--- config.mk ---
export PLATFORM = ihp-sg13g2
export DESIGN_NAME = lvds_frame_scheduler_flat
export DESIGN_NICKNAME = d
export VERILOG_FILES = /design/src/rtl/lvds_frame_scheduler_if.sv /design/src/rtl/lvds_frame_scheduler.sv /design/src/flat_wrapper.sv
export SDC_FILE = /design/constraint.sdc
export NUM_CORES = 1
export LEC_CHECK = 0
export BUFFER_PORTS_ARGS = -buffer_cell sg13g2_buf_2
export CAP_MARGIN = 25
export CORE_MARGIN = 18
export CORE_UTILIZATION = 51
export DETAILED_ROUTE_END_ITERATION = 16
export HOLD_SLACK_MARGIN = 0.1
export PLACE_DENSITY = 0.79
export SKIP_CTS_REPAIR_TIMING = 1
export SYNTH_ARGS = -nofsm -noshare
export SYNTH_HDL_FRONTEND = slang
export SYNTH_SLANG_ARGS = --single-unit
export TNS_END_PERCENT = 20
--- constraint.sdc ---
create_clock -name clk -period 2.2 [get_ports clk]
set_input_delay 0.33 -clock clk [delete_from_list [all_inputs] [get_ports clk]]
set_output_delay 0.33 -clock clk [all_outputs]
set_load 0.05 [all_outputs]
--- src/rtl/lvds_frame_scheduler_if.sv ---
// Bus bundle between the frame scheduler, the host image loader, the shared pixel RAM and the LVDS encoder.
interface lvds_frame_scheduler_if #(
    parameter int unsigned ADDR_W = 14
);
    logic              mode_req;
    logic              host_wr_req;
    logic [ADDR_W-1:0] host_wr_addr;
    logic [23:0]       host_wr_data;
    logic              host_wr_ack;
    logic [ADDR_W-1:0] mem_addr;
    logic              mem_we;
    logic [23:0]       mem_wdata;
    logic [23:0]       mem_rdata;
    logic              hsync;
    logic              vsync;
    logic              de;
    logic [7:0]        red;
    logic [7:0]        green;
    logic [7:0]        blue;
    logic              frame_start;
    logic              mode_active;

    // master: the scheduler (drives the RAM port and the video stream)
    modport master (
        input  mode_req, host_wr_req, host_wr_addr, host_wr_data, mem_rdata,
        output host_wr_ack, mem_addr, mem_we, mem_wdata,
        output hsync, vsync, de, red, green, blue, frame_start, mode_active
    );

    modport slave (
        output mode_req, host_wr_req, host_wr_addr, host_wr_data, mem_rdata,
        input  host_wr_ack, mem_addr, mem_we, mem_wdata,
        input  hsync, vsync, de, red, green, blue, frame_start, mode_active
    );
endinterface

--- src/rtl/lvds_frame_scheduler.sv ---
// Raster timing, per-frame pixel-source select and pixel-RAM arbitration for the LVDS encoder (dot clock).
// Optional build macro LVDS_SCHED_WR_VBLANK_ONLY_EN: host writes are granted only during vertical blanking.
module lvds_frame_scheduler #(
    parameter int unsigned H_ACTIVE = 1365,
    parameter int unsigned H_BLANK  = 50,
    parameter int unsigned V_ACTIVE = 768,
    parameter int unsigned V_BLANK  = 12,
    parameter int unsigned IMG_W    = 102,
    parameter int unsigned IMG_H    = 102,
    parameter int unsigned ADDR_W   = 14
) (
    input  logic                   clk,
    input  logic                   rst_n,
    lvds_frame_scheduler_if.master bus
);
    localparam int unsigned H_TOTAL = H_ACTIVE + H_BLANK;
    localparam int unsigned V_TOTAL = V_ACTIVE + V_BLANK;
    localparam int unsigned XW      = $clog2(H_TOTAL);
    localparam int unsigned YW      = $clog2(V_TOTAL);
    localparam int unsigned AW1     = ADDR_W + 1;

    localparam logic [XW-1:0]  X_LAST   = XW'(H_TOTAL - 1);
    localparam logic [XW-1:0]  X_ACT    = XW'(H_ACTIVE);
    localparam logic [XW-1:0]  X_HS_END = XW'(H_ACTIVE + H_BLANK / 2);
    localparam logic [XW-1:0]  X_IMG    = XW'(IMG_W);
    localparam logic [YW-1:0]  Y_LAST   = YW'(V_TOTAL - 1);
    localparam logic [YW-1:0]  Y_ACT    = YW'(V_ACTIVE);
    localparam logic [YW-1:0]  Y_VS_END = YW'(V_ACTIVE + V_BLANK / 2);
    localparam logic [YW-1:0]  Y_IMG    = YW'(IMG_H);
    localparam logic [AW1-1:0] IMG_PIX  = AW1'(IMG_W * IMG_H);

    function automatic logic [2:0] bar_index(input logic [XW-1:0] xv);
        logic [2:0] idx;
        idx = '0;
        for (int k = 1; k < 8; k++)
            if (xv >= XW'((k * H_ACTIVE) / 8)) idx = idx + 3'd1;
        return idx;
    endfunction

    // Bar index bits map straight onto colour channels: bit1 red, bit2 green, bit0 blue.
    function automatic logic [23:0] bar_rgb(input logic [2:0] idx);
        return {{8{idx[1]}}, {8{idx[2]}}, {8{idx[0]}}};
    endfunction

    logic [XW-1:0]     x_p0;
    logic [YW-1:0]     y_p0;
    logic              mode_active_q;

    logic              sof_p0;
    logic              frame_mode;
    logic              hs_p0, vs_p0, de_p0;
    logic              in_rows, in_win, disp_claim, wr_window, grant, addr_ok;
    logic [ADDR_W-1:0] pix_addr;

    logic              hs_p1, vs_p1, de_p1, sof_p1, use_ram_p1;
    logic [23:0]       rgb_p1;
    logic [ADDR_W-1:0] mem_addr_p1;
    logic              mem_we_p1, wr_ack_p1;
    logic [23:0]       mem_wdata_p1;

    logic              hs_p2, vs_p2, de_p2, sof_p2, use_ram_p2;
    logic [23:0]       rgb_p2;
    logic [23:0]       rgb_out;

    // Stage 0: raster counters and frame-level source register
    always_ff @(posedge clk or negedge rst_n) begin
        if (!rst_n) begin
            x_p0          <= '0;
            y_p0          <= '0;
            mode_active_q <= 1'b1;
        end else begin
            if (x_p0 == X_LAST) begin
                x_p0 <= '0;
                y_p0 <= (y_p0 == Y_LAST) ? '0 : y_p0 + YW'(1);
            end else begin
                x_p0 <= x_p0 + XW'(1);
            end
            if (sof_p0) mode_active_q <= bus.mode_req;
        end
    end

    always_comb begin
        sof_p0     = (x_p0 == '0) && (y_p0 == '0);
        // The first pixel of a frame already uses the freshly sampled source.
        frame_mode = sof_p0 ? bus.mode_req : mode_active_q;
        hs_p0      = !((x_p0 > X_ACT) && (x_p0 < X_HS_END));
        vs_p0      = !((y_p0 > Y_ACT) && (y_p0 < Y_VS_END));
        de_p0      = (x_p0 < X_ACT) && (y_p0 < Y_ACT);
        in_rows    = (y_p0 < Y_IMG);
        in_win     = in_rows && (x_p0 < X_IMG);
        disp_claim = !frame_mode && in_win;
`ifdef LVDS_SCHED_WR_VBLANK_ONLY_EN
        wr_window  = (y_p0 >= Y_ACT);
`else
        wr_window  = 1'b1;
`endif
        // A request still held during its own ack cycle must not be granted twice.
        grant      = bus.host_wr_req && !disp_claim && wr_window && !wr_ack_p1;
        addr_ok    = ({1'b0, bus.host_wr_addr} < IMG_PIX);
        pix_addr   = ADDR_W'(32'(y_p0) * IMG_W + 32'(x_p0));
    end

    // Stage 1: RAM request, source select, timing delay
    always_ff @(posedge clk or negedge rst_n) begin
        if (!rst_n) begin
            hs_p1        <= 1'b1;
            vs_p1        <= 1'b1;
            de_p1        <= 1'b0;
            sof_p1       <= 1'b0;
            use_ram_p1   <= 1'b0;
            rgb_p1       <= '0;
            mem_addr_p1  <= '0;
            mem_we_p1    <= 1'b0;
            mem_wdata_p1 <= '0;
            wr_ack_p1    <= 1'b0;
        end else begin
            hs_p1      <= hs_p0;
            vs_p1      <= vs_p0;
            de_p1      <= de_p0;
            sof_p1     <= sof_p0;
            use_ram_p1 <= disp_claim && de_p0;
            if (!de_p0)
                rgb_p1 <= '0;
            else if (frame_mode)
                rgb_p1 <= bar_rgb(bar_index(x_p0));
            else
                rgb_p1 <= in_rows ? 24'hFF0000 : 24'hFFFFFF;
            wr_ack_p1 <= grant;
            mem_we_p1 <= grant && addr_ok;
            if (disp_claim)
                mem_addr_p1 <= pix_addr;
            else if (grant)
                mem_addr_p1 <= bus.host_wr_addr;
            if (grant) mem_wdata_p1 <= bus.host_wr_data;
        end
    end

    // Stage 2: output registers; RAM data arrives here one cycle after its address
    always_ff @(posedge clk or negedge rst_n) begin
        if (!rst_n) begin
            hs_p2      <= 1'b1;
            vs_p2      <= 1'b1;
            de_p2      <= 1'b0;
            sof_p2     <= 1'b0;
            use_ram_p2 <= 1'b0;
            rgb_p2     <= '0;
        end else begin
            hs_p2      <= hs_p1;
            vs_p2      <= vs_p1;
            de_p2      <= de_p1;
            sof_p2     <= sof_p1;
            use_ram_p2 <= use_ram_p1;
            rgb_p2     <= rgb_p1;
        end
    end

    assign rgb_out         = use_ram_p2 ? bus.mem_rdata : rgb_p2;
    assign bus.red         = rgb_out[23:16];
    assign bus.green       = rgb_out[15:8];
    assign bus.blue        = rgb_out[7:0];
    assign bus.hsync       = hs_p2;
    assign bus.vsync       = vs_p2;
    assign bus.de          = de_p2;
    assign bus.frame_start = sof_p2;
    assign bus.mode_active = mode_active_q;
    assign bus.mem_addr    = mem_addr_p1;
    assign bus.mem_we      = mem_we_p1;
    assign bus.mem_wdata   = mem_wdata_p1;
    assign bus.host_wr_ack = wr_ack_p1;
endmodule

--- src/flat_wrapper.sv ---
// flat-port wrapper written by rule: the top's interface ports become plain ports
module lvds_frame_scheduler_flat 
#(
    parameter int unsigned H_ACTIVE = 1365,
    parameter int unsigned H_BLANK  = 50,
    parameter int unsigned V_ACTIVE = 768,
    parameter int unsigned V_BLANK  = 12,
    parameter int unsigned IMG_W    = 102,
    parameter int unsigned IMG_H    = 102,
    parameter int unsigned ADDR_W   = 14
)
  (clk, rst_n, bus_mode_req, bus_host_wr_req, bus_host_wr_addr, bus_host_wr_data, bus_mem_rdata, bus_host_wr_ack, bus_mem_addr, bus_mem_we, bus_mem_wdata, bus_hsync, bus_vsync, bus_de, bus_red, bus_green, bus_blue, bus_frame_start, bus_mode_active);
  lvds_frame_scheduler_if #(.ADDR_W(ADDR_W)) bus_i ();
  input  logic clk;
  input  logic rst_n;
  input wire logic [$bits(bus_i.mode_req)-1:0] bus_mode_req;
  input wire logic [$bits(bus_i.host_wr_req)-1:0] bus_host_wr_req;
  input wire logic [$bits(bus_i.host_wr_addr)-1:0] bus_host_wr_addr;
  input wire logic [$bits(bus_i.host_wr_data)-1:0] bus_host_wr_data;
  input wire logic [$bits(bus_i.mem_rdata)-1:0] bus_mem_rdata;
  output wire logic [$bits(bus_i.host_wr_ack)-1:0] bus_host_wr_ack;
  output wire logic [$bits(bus_i.mem_addr)-1:0] bus_mem_addr;
  output wire logic [$bits(bus_i.mem_we)-1:0] bus_mem_we;
  output wire logic [$bits(bus_i.mem_wdata)-1:0] bus_mem_wdata;
  output wire logic [$bits(bus_i.hsync)-1:0] bus_hsync;
  output wire logic [$bits(bus_i.vsync)-1:0] bus_vsync;
  output wire logic [$bits(bus_i.de)-1:0] bus_de;
  output wire logic [$bits(bus_i.red)-1:0] bus_red;
  output wire logic [$bits(bus_i.green)-1:0] bus_green;
  output wire logic [$bits(bus_i.blue)-1:0] bus_blue;
  output wire logic [$bits(bus_i.frame_start)-1:0] bus_frame_start;
  output wire logic [$bits(bus_i.mode_active)-1:0] bus_mode_active;
  assign bus_i.mode_req = bus_mode_req;
  assign bus_i.host_wr_req = bus_host_wr_req;
  assign bus_i.host_wr_addr = bus_host_wr_addr;
  assign bus_i.host_wr_data = bus_host_wr_data;
  assign bus_i.mem_rdata = bus_mem_rdata;
  assign bus_host_wr_ack = bus_i.host_wr_ack;
  assign bus_mem_addr = bus_i.mem_addr;
  assign bus_mem_we = bus_i.mem_we;
  assign bus_mem_wdata = bus_i.mem_wdata;
  assign bus_hsync = bus_i.hsync;
  assign bus_vsync = bus_i.vsync;
  assign bus_de = bus_i.de;
  assign bus_red = bus_i.red;
  assign bus_green = bus_i.green;
  assign bus_blue = bus_i.blue;
  assign bus_frame_start = bus_i.frame_start;
  assign bus_mode_active = bus_i.mode_active;
  lvds_frame_scheduler #(.H_ACTIVE(H_ACTIVE), .H_BLANK(H_BLANK), .V_ACTIVE(V_ACTIVE), .V_BLANK(V_BLANK), .IMG_W(IMG_W), .IMG_H(IMG_H), .ADDR_W(ADDR_W)) u_core (.clk(clk), .rst_n(rst_n), .bus(bus_i));
endmodule
--- ihp-sg13g2_excerpts/config.mk ---
# From ihp-sg13g2/config.mk (excerpt)
# The design's config.mk overrides what is set with ?=.
export DONT_USE_CELLS += \
sg13g2_lgcp_1 \
sg13g2_sighold \
sg13g2_slgcp_1 \
sg13g2_dfrbp_2
export CORE_MARGIN ?= 17.5
export PLACE_DENSITY ?= 0.65
export MIN_ROUTING_LAYER    ?= Metal2
export MAX_ROUTING_LAYER    ?= Metal5
--- ihp-sg13g2_excerpts/tech.lef ---
# From ihp-sg13g2/lef/sg13g2_tech.lef (excerpt)
LAYER Metal2
  TYPE ROUTING ;
  DIRECTION VERTICAL ;
  PITCH 0.48 ;
  WIDTH 0.20 ;
END Metal2
LAYER Metal3
  TYPE ROUTING ;
  DIRECTION HORIZONTAL ;
  PITCH 0.42 ;
  WIDTH 0.20 ;
END Metal3
LAYER Metal4
  TYPE ROUTING ;
  DIRECTION VERTICAL ;
  PITCH 0.48 ;
  WIDTH 0.20 ;
END Metal4
LAYER Metal5
  TYPE ROUTING ;
  DIRECTION HORIZONTAL ;
  PITCH 0.42 ;
  WIDTH 0.20 ;
END Metal5
# From ihp-sg13g2/lef/sg13g2_stdcell.lef (excerpt)
SITE CoreSite
  CLASS CORE ;
  SIZE 0.48 BY 3.78 ;
END CoreSite
--- ihp-sg13g2_excerpts/setRC.tcl ---
# From ihp-sg13g2/setRC.tcl (excerpt)
# kohm/um and pF/um, for estimates until the routed wires are extracted.
set_layer_rc -layer Metal2 -resistance 2.53519E-03 -capacitance 1.69121E-04
set_layer_rc -layer Metal3 -resistance 1.54329E-03 -capacitance 1.82832E-04
set_layer_rc -layer Metal4 -resistance 6.31424E-04 -capacitance 1.66454E-04
set_layer_rc -layer Metal5 -resistance 6.84051E-04 -capacitance 8.57431E-05
set_wire_rc -signal -resistance 2.07259E-03 -capacitance 1.73072E-04
set_wire_rc -clock -resistance 2.48603E-03 -capacitance 1.44812E-04
--- ihp-sg13g2_excerpts/cells.lib ---
/* Excerpt of the cell library that the flow read, with its values unchanged. Cells: for some kinds
   of gate, the type with the most total area after synthesis of run 1. It also covers part of the
   worst setup path after layout of run 1. Delay tables are given for some arcs of that path, cut to
   the rows and columns near its slews and loads. Of an arc's conditions, only those that set its
   delay on the path are kept. Everything else is left out. */
/* ihp-sg13g2/lib/sg13g2_stdcell_typ_1p20V_25C.lib */
library (sg13g2_stdcell_typ_1p20V_25C) {
  delay_model : table_lookup;
  capacitive_load_unit (1,pf);
  leakage_power_unit : "1pW";
  time_unit : "1ns";
  voltage_unit : "1V";
  nom_temperature : 25;
  nom_voltage : 1.2;
  operating_conditions (sg13g2_stdcell_typ_1p20V_25C) {
    process : 1;
    temperature : 25;
    voltage : 1.2;
  }
  lu_table_template (TIMING_DELAY_7x7ds1) {
    variable_1 : input_net_transition;
    variable_2 : total_output_net_capacitance;
  }
  cell (sg13g2_a21o_1) {
    area : 12.7008;
    cell_leakage_power : 158.296;
    pin (X) {
      direction : "output";
      function : "((A1*A2)+B1)";
      timing () {
        related_pin : "A1";
        timing_sense : positive_unate;
        timing_type : combinational;
        when : "!B1";
        cell_rise (TIMING_DELAY_7x7ds1) {
          index_1 ("0.0186, 0.0966");
          index_2 ("0.001, 0.0234");
          values ( \
            "0.0807687, 0.15146", \
            "0.116643, 0.187459" \
          );
        }
      }
    }
    pin (A1) {
      direction : "input";
      capacitance : 0.00271758;
    }
    pin (A2) {
      direction : "input";
      capacitance : 0.00280734;
    }
    pin (B1) {
      direction : "input";
      capacitance : 0.00263163;
    }
  }
  cell (sg13g2_dfrbpq_1) {
    area : 48.9888;
    cell_leakage_power : 510.516;
    pin (Q) {
      direction : "output";
      function : "IQ";
    }
    pin (CLK) {
      direction : "input";
      capacitance : 0.00276968;
    }
    pin (D) {
      direction : "input";
      capacitance : 0.00141962;
    }
    pin (RESET_B) {
      direction : "input";
      capacitance : 0.00508666;
    }
    ff (IQ,IQN) {
      clear : "RESET_B'";
      clocked_on : "CLK";
      next_state : "D";
    }
  }
  cell (sg13g2_dfrbpq_2) {
    area : 50.8032;
    pin (Q) {
      direction : "output";
      function : "IQ";
      timing () {
        related_pin : "CLK";
        timing_sense : non_unate;
        timing_type : rising_edge;
        cell_rise (TIMING_DELAY_7x7ds1) {
          index_1 ("0.0186, 0.0966");
          index_2 ("0.001, 0.0468, 0.078");
          values ( \
            "0.167479, 0.239245, 0.282804", \
            "0.205028, 0.276785, 0.320311" \
          );
        }
      }
    }
    pin (CLK) {
      direction : "input";
      capacitance : 0.00277906;
    }
    pin (D) {
      direction : "input";
      capacitance : 0.00142328;
    }
    pin (RESET_B) {
      direction : "input";
      capacitance : 0.00513072;
    }
    ff (IQ,IQN) {
      clear : "RESET_B'";
      clocked_on : "CLK";
      next_state : "D";
    }
  }
  cell (sg13g2_mux2_1) {
    area : 18.144;
    cell_leakage_power : 246.339;
    pin (X) {
      direction : "output";
      function : "(!S*A0)+(S*A1)";
    }
    pin (A0) {
      direction : "input";
      capacitance : 0.00278055;
    }
    pin (A1) {
      direction : "input";
      capacitance : 0.00288461;
    }
    pin (S) {
      direction : "input";
      capacitance : 0.00505031;
    }
  }
  cell (sg13g2_nand4_1) {
    area : 10.8864;
    pin (Y) {
      direction : "output";
      function : "!(A*B*C*D)";
      timing () {
        related_pin : "C";
        timing_sense : negative_unate;
        timing_type : combinational;
        cell_fall (TIMING_DELAY_7x7ds1) {
          index_1 ("0.0186, 0.0966, 0.174, 0.3294");
          index_2 ("0.001, 0.0234");
          values ( \
            "0.0791897, 0.257114", \
            "0.10484, 0.287102", \
            "0.122763, 0.31317", \
            "0.149237, 0.359991" \
          );
        }
      }
    }
    pin (A) {
      direction : "input";
      capacitance : 0.00287103;
    }
    pin (B) {
      direction : "input";
      capacitance : 0.00301034;
    }
    pin (C) {
      direction : "input";
      capacitance : 0.00302907;
    }
    pin (D) {
      direction : "input";
      capacitance : 0.00299934;
    }
  }
  cell (sg13g2_nor2b_2) {
    area : 12.7008;
    pin (Y) {
      direction : "output";
      function : "!(A+!B_N)";
      timing () {
        related_pin : "B_N";
        timing_sense : positive_unate;
        timing_type : combinational;
        cell_rise (TIMING_DELAY_7x7ds1) {
          index_1 ("0.0186, 0.0966");
          index_2 ("0.001, 0.0468");
          values ( \
            "0.0785573, 0.213982", \
            "0.116584, 0.252127" \
          );
        }
      }
    }
    pin (A) {
      direction : "input";
      capacitance : 0.00567165;
    }
    pin (B_N) {
      direction : "input";
      capacitance : 0.00268047;
    }
  }
  cell (sg13g2_o21ai_1) {
    area : 9.072;
    cell_leakage_power : 126.64;
    pin (Y) {
      direction : "output";
      function : "!((A1+A2)*B1)";
      timing () {
        related_pin : "A1";
        timing_sense : negative_unate;
        timing_type : combinational;
        cell_fall (TIMING_DELAY_7x7ds1) {
          index_1 ("0.0186, 0.0966");
          index_2 ("0.001, 0.0234");
          values ( \
            "0.0463427, 0.141384", \
            "0.0732122, 0.176555" \
          );
        }
      }
    }
    pin (A1) {
      direction : "input";
      capacitance : 0.00337155;
    }
    pin (A2) {
      direction : "input";
      capacitance : 0.0033406;
    }
    pin (B1) {
      direction : "input";
      capacitance : 0.00320963;
    }
  }
  cell (sg13g2_xnor2_1) {
    area : 14.5152;
    cell_leakage_power : 194.767;
    pin (Y) {
      direction : "output";
      function : "!(A^B)";
    }
    pin (A) {
      direction : "input";
      capacitance : 0.00562179;
    }
    pin (B) {
      direction : "input";
      capacitance : 0.00508831;
    }
  }
}
======== Word level (Yosys, flattened, before mapping) ========
Cells that the tools add are included.
operators by class
  reductions and logical operators ........ 18
  equality and inequality tests ........... 2
  $lt $le $gt $ge ......................... 16
  add/subtract/negate cells ............... 9
  $mul .................................... 1
  multiplexer cells ....................... 28
operator list
  cell                     count
  $mux W24                 3
  $mux W3                  18
  $ge A11 B10 Y1 const B   3
  $mux W14                 2
  $ge A11 B9 Y1 const B    2
  $lt A11 B11 Y1 const B   2
  $lt A10 B10 Y1 const B   2
  $add A3 B1 Y3 const B    6
  $mux W16                 1
  $add A14 B11 Y14         1
  $lt A14 B14 Y1 const B   1
  $mul A10 B6 Y13 const B  1
  $add A11 B1 Y11 const B  1
  $eq A11 B11 Y1 const B   1
  $ge A11 B11 Y1 const B   1
  $ge A11 B8 Y1 const B    1
  $gt A11 B11 Y1 const B   1
  $logic_not A11 Y1        1
  $lt A11 B7 Y1 const B    1
  $mux W11                 1
  $add A10 B1 Y10 const B  1
  $eq A10 B10 Y1 const B   1
  $gt A10 B10 Y1 const B   1
  $logic_and A1 B1 Y1      10
  other kinds (6)          11
word-level totals
  bits in registers ....................... 120

======== Longest topological paths before layout ========
Gate-level depths: netlist of run 1.
  depth in word-level cells ............... 29
  depth in mapped cells ................... 15
  depth with buffers taken out ............ 12

======== Least setup slack after synthesis of run 1 ========
Ideal clock, no wire load.
  kind .................................... register to register
  start point ............................. register u_core.y_p0[2]
  end point ............................... register u_core.mem_addr_p1[12] (netlist: u_core.bus.mem_addr[12])
  library setup time ...................... 134 ps
  setup slack ............................. 104 ps
  buffers on the path ..................... 1
  period minus slack after synthesis ...... 2096 ps
  data arrival time ....................... 1961 ps
  required time ........................... 2066 ps
  cell stages (with the launch flop) ...... 14
  cells stage by stage .................... dfrbpq_1 buf_16 xor2_1 mux2_1 nand2_1 nand3_1 nand2b_1 a21oi_1 a21o_1 xnor2_1 o21ai_1 nand4_1 and3_1 nor4_2
on the way
  word-level cells in the longest chain between the ends .. 9
RTL lines
  item                                                                      RTL line                     text
  from (decl)                                                               lvds_frame_scheduler.sv:46   logic [YW-1:0] y_p0;
  from (signal assigned)                                                    lvds_frame_scheduler.sv:74   y_p0 <= (y_p0 == Y_LAST) ? '0 : y_p0 + YW'(1);
  parallel branches: the longest is 9 deep, another holds $add A14 B11 Y14  --
  to (signal assigned)                                                      lvds_frame_scheduler.sv:131  mem_addr_p1 <= pix_addr;
  to (signal assigned)                                                      lvds_frame_scheduler.sv:133  mem_addr_p1 <= bus.host_wr_addr;
  to (decl)                                                                 lvds_frame_scheduler.sv:57   logic [ADDR_W-1:0] mem_addr_p1;
Several ways; the timed one is not identified.
A chain may end at the register's enable or synchronous reset.

======== Worst setup path in the final report of run 1 ========
  start point ............................. register u_core.y_p0[0]
  end point ............................... register u_core.mem_addr_p1[12] (netlist: u_core.bus.mem_addr[12])
The elaborated chain is that of the path after synthesis.

======== The excerpt's cells in the synthesized netlist of run 1 ========
instances and area
  cell type                      count  total area (um2)
  dfrbpq_1                       78     3821.1
  mux2_1                         48     870.9
  xnor2_1                        45     653.2
  a21o_1                         36     457.2
  o21ai_1                        46     417.3
  nor2b_2                        6      76.2
  nand4_1                        5      54.4
  types not in the excerpt (30)  363    3437.5
  total                          627    9787.9

======== Slew, load and delay along the final worst setup path of run 1 ========
Extracted parasitics: loads include the wires, and delays are computed at the effective capacitance, not at the whole load.
start of the path
  kind .................................... register to register
  launch clock arrival .................... 0.3348 ns
arcs
  cell type  arc     transitions  input wire delay (ns)  slew at the input (ns)  fanout  output load (pF)  cell delay (ns)  output arrival (ns)
  dfrbpq_2   CLK->Q  rise->rise   0.0000                 0.0330                  2       0.0142            0.1951           0.5299
  buf_8      A->X    rise->rise   0.0001                 0.0422                  7       0.0340            0.0802           0.6102
  nor2b_2    B_N->Y  rise->rise   0.0002                 0.0304                  3       0.0180            0.1346           0.7450
  a22oi_1    A2->Y   rise->fall   0.0002                 0.0900                  2       0.0135            0.1327           0.8779
  and3_1     B->X    fall->fall   0.0002                 0.1035                  3       0.0134            0.1372           1.0153
  o21ai_1    A1->Y   fall->rise   0.0001                 0.0529                  2       0.0091            0.1365           1.1519
  nand4_1    C->Y    rise->fall   0.0001                 0.1256                  1       0.0040            0.1367           1.2888
  a221oi_1   B1->Y   fall->rise   0.0000                 0.0892                  1       0.0039            0.1461           1.4349
  buf_2      A->X    rise->rise   0.0000                 0.1182                  2       0.0068            0.1092           1.5442
  o21ai_1    A1->Y   rise->fall   0.0000                 0.0298                  3       0.0120            0.0975           1.6418
  o21ai_1    A1->Y   fall->rise   0.0001                 0.0865                  3       0.0165            0.2022           1.8441
  buf_2      A->X    rise->rise   0.0002                 0.1994                  2       0.0089            0.1360           1.9803
  a21o_1     A1->X   rise->rise   0.0001                 0.0370                  2       0.0105            0.1191           2.0995
  a21oi_2    A1->Y   rise->fall   0.0001                 0.0560                  2       0.0106            0.0711           2.1708
  and3_1     B->X    fall->fall   0.0001                 0.0542                  1       0.0089            0.1029           2.2738
  nor4_2     B->Y    fall->rise   0.0001                 0.0388                  1       0.0030            0.1248           2.3988
end of the path
  data arrival time ....................... 2.3988 ns
  required time ........................... 2.4027 ns
  setup slack ............................. 0.0039 ns

==> results.md, run 1 <==
- Slew of the pin with the lowest slew margin: 0.2832 ns
- Setup repair after global routing missed its margin: true
- WHS: 0.1367 ns
- Num CTS Buffers: 17
- Post-synth cell types: 37
- Area growth, synth to finish: 21.98%
- Reg area: 3836 um^2
- Outcome: finished with violations
- FMAX: 455.3 MHz
- N_diodes: 0
- CP bufs+invs: 3
- Crit. Startpoint: u_core.y_p0[0]
- CTS tree: built
- Worst vdd ir: 5733 uV
- CTS root buf: buf_4
- Gr ovfl total: 0
- Start point of the worst hold path: bus_host_wr_addr[13]
- Net Sw Power: 0.0007565 W
- CP endpoint kind: flip-flop
- Clock sink total: 78
- R2R setup slack: 0.004 ns
- Max FO, Critical Path: 7
- # Taps: 0
- Pleak: 513.1 nW
- IO Count: between 100 and 150
- Mapped Cells: 627
- Critical Path AT: 2.40 ns
- Cell Area, Synth: 9789 um^2
- Area of the multi-input gates: 5302 um^2
- Worst Path Required: 2.40 ns
- Switching Fraction: 0.2157
- Final-layout fill cell count: 952
- GRT Total Usage: 0.09671
- Hold WC Path Type: in2reg
- Max-cap check violation count: 0
- Critical path's top delay family: compound AO/OA/AOI/OAI gates
- Critical R2R Capture: u_core.bus.mem_addr[12]
- Clock Skews: 0.009283 ns
- Via Count: 5343
- Clock share of power: 0.267
- Initial Utilization: 0.5204
- Syn nets: 693
- Die Wd: 174.5 um
- Final Setup Violations: 0
- DR pass1 iterations: 5
- Std cell rows: 36
- H-Tree Level Count: 4
- Initial antenna violation count: 0
- Max-slew headroom: 0.8871
- CP max stage delay: around 0.20 ns
- Die span in y: 174.5 um
- Antenna Nets Post-Route: 0
- DP Wirelength: 18080 um
- Final #Nets: 915
- Pins over their fanout limit: 1
- RR Startpoint: u_core.y_p0[0]
- Global placer's final weighted congestion: 0.6257
- Drc violations: 0
- Largest net degree at the start of global routing: 17
- Flop pwr share: 0.583
- Vias in the first global route: 5109
- Internal power: 0.002751 W
- Die Area: 30460 um^2
- Predominant post-synthesis flop cell: dfrbpq_1
- Failing checks: max-fanout violations
- Clk slew on worst S/H paths: 0.04 ns
- Avg Inst Size Synth: around 16 um^2
- Routed wire length: ~23000 um
- Ratio of final minimum period to clock period: 0.9982
- Proportion of layout cells with a drive suffix above 1: 0.2638
- Combinational power share: 0.150
- Post-layout util: 0.6347
- Stages on the worst setup path: 15
- Slowest cell on the critical path: dfrbpq_2
- DR vias/cell: roughly 6.3
- Reg2Reg Depth: 15
- Seq/Total Area, Yosys: 0.3904
- Startpoint Class: flip-flop
- Min Tclk post-route: approximately 2.2 ns
- Ys Warns: 1
- Pins Over Slew Limit: 0
- Setup crit end: u_core.bus.mem_addr[12]
- Wirelength per Cell: 26.53 um
- Most common cell on crit path: o21ai_1
- Core area: 18810 um^2
- Clk Latency, worst-skew pair: 0.34 ns
- Number of synthesized register bits: 78
- First-pass GRT wire length: between 30000 and 40000 um
- Fin. Hold Viols: 0
- 1st-iter DRT viols: 347
- Crit Path Class: reg2reg
- CTS max path bufs: 2
- Number of I/O port buffers: 134
- CP Cell Sequence: buf_8 > nor2b_2 > a22oi_1 > and3_1 > o21ai_1 > nand4_1 > a221oi_1 > buf_2 > o21ai_1 > o21ai_1 > buf_2 > a21o_1 > a21oi_2 > and3_1 > nor4_2
- PwrDens: 293.8 nW/um^2
power groups by stage:
stage	clock network, W	logic [W]	registers (W)
5_1_grt	0.00101	0.000550	0.00205
4_1_cts	0.000949	0.000528	0.00204
3_5_place_dp	0	0.000524	0.00206
6_report	0.000937	0.000526	0.00205
3_3_place_gp	0	0.000518	0.00206
2_1_floorplan	0	0.000171	0.00222
flip-flops by register name, summed over array words and instances (netlist names), 3 cells and up:
register and count:
u_core.bus.mem_wdata 24, u_core.x_p0 11, u_core.bus.mem_addr 14, u_core.rgb_p2 3
u_core.y_p0 10, u_core.rgb_p1 3
how the worst min path moves through the flow:
stage,endpoint,slack (ns),cells past startpoint
after floorplan,u_core.bus.de,0.18,0
after global placement,u_core.bus.vsync,0.18,0
after detailed placement,u_core.use_ram_p2,0.18,0
after CTS,u_core.bus.mem_we,0.12,2
after global routing,u_core.bus.mem_we,0.11,2
final,u_core.bus.mem_we,0.14,2
cells in the mapped netlist (14+ instances only):
cell | count | area (um^2)
dfrbpq_1 | 78 | 3821
nor2_1 | 53 | 384.7
nand3_1 | 24 | 217.7
mux2_1 | 48 | 870.9
a21o_1 | 36 | 457.2
a22oi_1 | 20 | 217.0
inv_1 | 23 | 125.2
o21ai_1 | 46 | 417.3
nand2b_1 | 14 | 127.0
nand2_1 | 44 | 319.3
buf_1 | 27 | 196.0
xnor2_1 | 45 | 653.2
nor2b_1 | 22 | 199.6
nor3_1 | 17 | 154.2
a21oi_1 | 37 | 335.7
cell families (layout without fill, tap and decap cells):
kind of cell | count (synthesis) | count (layout) | share of synthesized area
xor+xnor | 57 | 57 | 0.08453
simple gates | 220 | 220 | 0.1985
flops | 78 | 78 | 0.3904
buf+inv | 75 | 297 | 0.07693
compound gates | 149 | 149 | 0.1606
mux | 48 | 48 | 0.08898
cells in the final DEF, fill, tap and decap left out, types with 20 or more instances in the layout:
cell	count
inv_1	25
a22oi_1	20
buf_2	151
nand2_1	43
a21oi_1	31
o21ai_1	46
nor2_1	53
buf_8	23
nor2b_1	21
nand3_1	24
mux2_1	48
a21o_1	36
xnor2_1	45
buf_1	88
dfrbpq_1	70
metrics by stage:
| step | total power, W | TNS, ns | cells | cell area (um^2) | worst slack, ns |
|---|---|---|---|---|---|
| global route | 0.003607 | -0.4075 | 849 | 11940 | -0.1199 |
| finish | 0.003508 | 0 | 849 | 11940 | 0.003884 |
| detailed placement | 0.002587 | -0.1735 | 815 | 11260 | -0.07781 |
| floorplan | 0.002388 | 0 | 627 | 9789 | 0.1043 |
| CTS | 0.003522 | -0.2117 | 834 | 11660 | -0.08897 |
| global placement | 0.002576 | 0 | 815 | 11260 | 0.04213 |
layout make-up:
class                   instances  area share
repair buffers                251      0.1881
clock inverters                 2   0.0009117
flip-flops and latches         78      0.3212
inverters                      27     0.01292
multi-input cells             474      0.4440
clock buffers                  17     0.03282
per-layer routing:
layer   GRT usage  wire length [um]  vias up
Metal5          0                40        -
Metal4   0.004611              1140       11
Metal3     0.1516             10020      219
Metal2     0.2419             11320     2461
Metal1          -                 -     2652
Power figures use the tool's default switching activity.
==> run 2: changes to the inputs <==
Clock period 2.2 ns to 1.92 ns, I/O delays scaled along.
==> run 2 against run 1 <==
The run ends with max-fanout violations, negative setup slack unresolved. Maximum frequency up 1.0%. Flip-flop and latch count unchanged. Clock skew up 0.0030 ns. Utilization up 5.6 points. Clock power up 23%. Worst hold slack better by 0.0057 ns. Final cell count up 13%.
==> results.md, run 2 (same netlist as run 1, synthesis figures left out) <==
- Outcome: finished with violations
- Failing checks: max-fanout violations, negative setup slack
- Slowest cell on the critical path: a221oi_1
- Number of I/O port buffers: 134
- FMAX: 460.0 MHz
- Clock Skews: around 0.012 ns
- Hold WC Path Type: in2reg
- Slew of the pin with the lowest slew margin: 0.3029 ns
- Finished Cell Area: 12990 um^2
- Worst vdd ir: 6951 uV
- Die Wd: 174.5 um
- Ratio of final minimum period to clock period: 1.132
- DR pass1 iterations: 5
- R2R setup slack: -0.25 ns
- Post-layout util: 0.6903
- Fin. Hold Viols: 0
- Start point of the worst hold path: bus_host_wr_data[16]
- Vias in the first global route: 5364
- IO Count: about 140
- Die span in y: 174.5 um
- Final Setup Violations: 25
- Global placer's final weighted congestion: slightly above 0.6
- DP Wirelength: between 15000 and 20000 um
- Via Count: 5685
- Max-cap check violation count: 0
- Pins over their fanout limit: 1
- Critical Path AT: around 2.4 ns
- Max FO, Critical Path: 7
- GRT Total Usage: 0.1004
- Setup repair after global routing missed its margin: true
- Drc violations: 0
- Largest net degree at the start of global routing: 17
- Commonest non-fill, non-tap cell in the layout: buf_1
- Area growth, synth to finish: 32.66%
- PwrDens: 317.0 nW/um^2
- CP Cell Sequence: buf_8 > buf_1 > or3_1 > o21ai_1 > a221oi_1 > or2_2 > nand4_1 > a221oi_1 > o21ai_1 > o21ai_1 > buf_1 > a21o_1 > a21oi_2 > and3_1 > nor4_2
- Routed wire length: 23440 um
- Num CTS Buffers: 17
- Clk Latency, worst-skew pair: 0.34 ns
- Worst Hold End: u_core.bus.mem_wdata[16]
- Max-slew headroom: 0.8792
- Core area: 18810 um^2
- RR Startpoint: u_core.y_p0[2]
- Largest register FFs: 24
- Antenna Nets Post-Route: 0
- Final worst slack: -0.2540 ns
- 1st-iter DRT viols: 358
- N_diodes: 0
- Placement Cell Area: 12050 um^2
- Most frequent cells in the layout: buf_1, buf_2, dfrbpq_1
- Worst Path Required: 2.12 ns
- Proportion of layout cells with a drive suffix above 1: 0.2469
- Pins Over Slew Limit: 0
- Reg2Reg Depth: 15
- CTS root buf: buf_4
- Clk slew on worst S/H paths: 0.04 ns
- H-Tree Level Count: 4
- Die Area: 30460 um^2
- Critical R2R Capture: u_core.bus.mem_addr[12]
- Critical path's top delay family: compound AO/OA/AOI/OAI gates
- DR vias/cell: 5.922
- Min Tclk post-route: 2.174 ns
- CTS tree: built
- Startpoint Class: flip-flop
- Initial antenna violation count: 0
- CP max stage delay: 0.22 ns
- Std cell rows: 36
- Wirelength per Cell: 24.42 um
- Clock sink total: a little under 80
- CTS max path bufs: 2
- CP bufs+invs: 3
- Final #Nets: 1013
- Setup TNS: -1.217 ns
- Hold path depth: 2
- Initial Utilization: 0.5204
- Crit Path Class: reg2reg
- CP endpoint kind: flip-flop
- Gr ovfl total: 0
- # Taps: 0
- First-pass GRT wire length: 35720 um
- Most common cell on crit path: o21ai_1
- Pleak: about 470 nW
-- run 2: worst max path at each step --
stage | startpoint | end | slack (ns) | depth (start not counted)
2_1_floorplan | u_core.x_p0[2] | u_core.bus.mem_addr[12] | -0.09 | 13
3_3_place_gp | u_core.y_p0[2] | u_core.bus.mem_addr[12] | -0.11 | 14
3_5_place_dp | u_core.y_p0[2] | u_core.bus.mem_addr[12] | -0.29 | 14
4_1_cts | u_core.y_p0[2] | u_core.bus.mem_addr[12] | -0.30 | 14
5_1_grt | u_core.y_p0[1] | u_core.bus.mem_addr[12] | -0.40 | 14
6_report | u_core.y_p0[2] | u_core.bus.mem_addr[12] | -0.25 | 15
-- run 2: final cells by class --
type / count / area, um^2
Multi-Input combinational cell: 474 / 5278
Fill cell: 887 / 5826
Clock buffer: 30 / 486.3
Sequential cell: 78 / 3836
Inverter: 27 / 163.3
Clock inverter: 2 / 10.89
Timing Repair Buffer: 349 / 3211
-- run 2: metal layers --
layer | global-route usage | vias to the layer above | routed length, um
Metal3 | 0.1511 | 249 | 9899
Metal4 | 0.002380 | 0 | 1287
Metal5 | 0 | - | 0
Metal2 | 0.2618 | 2573 | 12250
Metal1 | - | 2863 | -
-- run 2: worst register-to-register path, stage delays in order, from the launching register on --
cell and delay (ns):
dfrbpq_2 0.21, buf_8 0.09, buf_1 0.08, or3_1 0.08, o21ai_1 0.06, a221oi_1 0.19
or2_2 0.17, nand4_1 0.13, a221oi_1 0.22, o21ai_1 0.14, o21ai_1 0.19, buf_1 0.11
a21o_1 0.12, a21oi_2 0.07, and3_1 0.10, nor4_2 0.09
-- run 2: report_power, final --
part | internal [W] | switching, W | total [W]
Clock | 0.000707 | 0.000445 | 0.00115
Combinational | 0.000230 | 0.000392 | 0.000621
Sequential | 0.00231 | 0.0000366 | 0.00234
-- run 2: metrics by stage --
step / std cells / power, W / hold slack (ns) / setup slack [ns]
3_3_place_gp: 901 / 0.002958 / 0.1840 / -0.1096
3_5_place_dp: 901 / 0.002972 / 0.1845 / -0.2854
6_report: 960 / 0.004117 / 0.1424 / -0.2540
2_1_floorplan: 627 / 0.002736 / 0.1836 / -0.08716
5_1_grt: 960 / 0.004255 / 0.1026 / -0.3965
4_1_cts: 933 / 0.004134 / 0.07625 / -0.3010
==> run 3: changes to the inputs <==
Settings changed: MAX_ROUTING_LAYER set to Metal4.
==> run 3 against run 2 <==
Global-route usage grew 3.9 points. Clock power about the same. Final cell count shrank 0.10%. First-iteration DRC count grew 2.2%. Critical endpoint unchanged. Power about the same. Worst setup slack improved by 0.015 ns. Register-to-register slack barely moved. Combinational power about the same. The run still ends with max-fanout violations, negative setup slack unresolved.
==> results.md, run 3 (same netlist as run 1, synthesis figures left out) <==
- Outcome: finished with violations
- Failing checks: max-fanout violations, negative setup slack
- RR Startpoint: u_core.y_p0[0]
- First-pass GRT wire length: 35840 um
- Most frequent cells in the layout: buf_1, buf_2, dfrbpq_1
- Pins Over Slew Limit: 0
- Die Area: 30460 um^2
- Num CTS Buffers: 17
- Pre-CTS setup slack: -0.2854 ns
- CP endpoint kind: flip-flop
- CTS tree: built
- Clock Skews: 0.01226 ns
- Wire length on Metal3: ~9900 um
- Setup repair after global routing missed its margin: true
- PwrDens: 317.4 nW/um^2
- Clk Latency, worst-skew pair: 0.34 ns
- Via Count: 5659
- Worst Path Required: 2.12 ns
- Ratio of final minimum period to clock period: 1.125
- DP Wirelength: 18980 um
- CTS max path bufs: 2
- Gr ovfl total: 0
- Number of I/O port buffers: 134
- Reg2Reg Depth: 15
- Initial antenna violation count: 0
- Max FO, Critical Path: 4
- Global placer's final weighted congestion: between 0.7 and 0.8
- H-Tree Level Count: 4
- Pleak: 468.3 nW
- Critical Path AT: 2.36 ns
- Die span in y: 174.5 um
- Fin. Hold Viols: 0
- FMAX: between 400 and 500 MHz
- DRT Metal2 WL: around 12000 um
- Final worst slack: -0.2394 ns
- Hold WC Path Type: in2reg
- Crit Path Class: reg2reg
- Initial Utilization: 0.5204
- R2R setup slack: -0.24 ns
- Max-cap check violation count: 0
- Commonest non-fill, non-tap cell in the layout: buf_1
- WHS: 0.1415 ns
- # Taps: 0
- Clk slew on worst S/H paths: 0.03 ns
- CTS root buf: buf_4
- Std cell rows: 36
- Proportion of layout cells with a drive suffix above 1: 0.2471
- Slew of the pin with the lowest slew margin: 0.3014 ns
- Clock sink total: 78
- Pins over their fanout limit: 1
- Finished Cell Area: 12980 um^2
- Post-layout util: 0.6899
- Routed wire length: 23380 um
- Worst vdd ir: 7018 uV
- DR vias/cell: 5.901
- Min Tclk post-route: 2.159 ns
- Die Wd: 174.5 um
- Wirelength per Cell: 24.38 um
- DR WL Metal4: around 1200 um
- N_diodes: 0
- Final-layout fill cell count: 888
- Largest net degree at the start of global routing: 17
- Antenna Nets Post-Route: 0
- Setup crit end: u_core.bus.mem_addr[12]
- Area growth, synth to finish: 32.59%
- Crit. Startpoint: u_core.y_p0[0]
- Core area: 18810 um^2
- Critical R2R Capture: u_core.bus.mem_addr[12]
- Startpoint Class: flip-flop
- Drc violations: 0
- Final Power: 0.004119 W
- Final #Nets: 1012
- GRT Total Usage: 0.1395
- Max-slew headroom: 0.8798
- Final Setup Violations: 25
- DR pass1 iterations: 5
- Largest register FFs: 24
- IO Count: 135
- Placement Cell Area: 12050 um^2
- 1st-iter DRT viols: approximately 370
- Vias in the first global route: 5393
## run 3: changes by cell type in the layout (fill, tap and decap cells not counted), sizes merged
| cell | previous run | this run |
|---|---|---|
| buf | 378 | 377 |
## run 3: worst min path at each step
stage	from	endpoint	slack [ns]	cells past startpoint
2_1_floorplan	u_core.de_p1	u_core.bus.de	0.18	0
3_3_place_gp	u_core.sof_p1	u_core.bus.frame_start	0.18	0
3_5_place_dp	u_core.sof_p1	u_core.bus.frame_start	0.18	0
4_1_cts	bus_host_wr_addr[13]	u_core.bus.mem_we	0.08	2
5_1_grt	bus_host_wr_data[16]	u_core.bus.mem_wdata[16]	0.10	2
6_report	bus_host_wr_data[16]	u_core.bus.mem_wdata[16]	0.14	2
## run 3: metal layers
layer | up-vias | part of all wire | track usage
Metal1 | 2863 | - | -
Metal2 | 2551 | 0.53 | 0.2624
Metal3 | 245 | 0.42 | 0.1506
Metal4 | 0 | 0.050 | 0.001934
Metal5 | - | 0 | -
## run 3: report_power, final
group | internal (W) | switching, W
logic | 0.000230 | 0.000392
clock network | 0.000707 | 0.000448
registers | 0.00231 | 0.0000363
## run 3: layout make-up
| class | instances | area (um^2) | area share |
|---|---|---|---|
| timing repair buffer | 348 | 3204 | 0.2469 |
| multi-input combinational | 474 | 5278 | 0.4067 |
| clock inverter | 2 | 10.89 | 0.0008388 |
| clock buffer | 30 | 486.3 | 0.03747 |
| inverter | 27 | 163.3 | 0.01258 |
| sequential | 78 | 3836 | 0.2955 |
## run 3: per-stage QoR
| stage | cells | setup TNS, ns |
|---|---|---|
| floorplan | 627 | -0.1999 |
| global placement | 901 | -1.796 |
| detailed placement | 901 | -5.040 |
| CTS | 933 | -5.972 |
| global route | 959 | -5.610 |
| finish | 959 | -1.294 |
## run 3: critical path, stage by stage (launching register included)
cell      delay, ns
dfrbpq_2       0.21
buf_1          0.10
nand3b_1       0.15
a21oi_2        0.14
o21ai_1        0.11
a21o_2         0.15
o21ai_1        0.12
a221oi_1       0.13
o21ai_1        0.18
buf_1          0.11
buf_1          0.09
a22oi_1        0.06
a21o_1         0.15
a21oi_2        0.08
o21ai_1        0.09
nor4_2         0.15
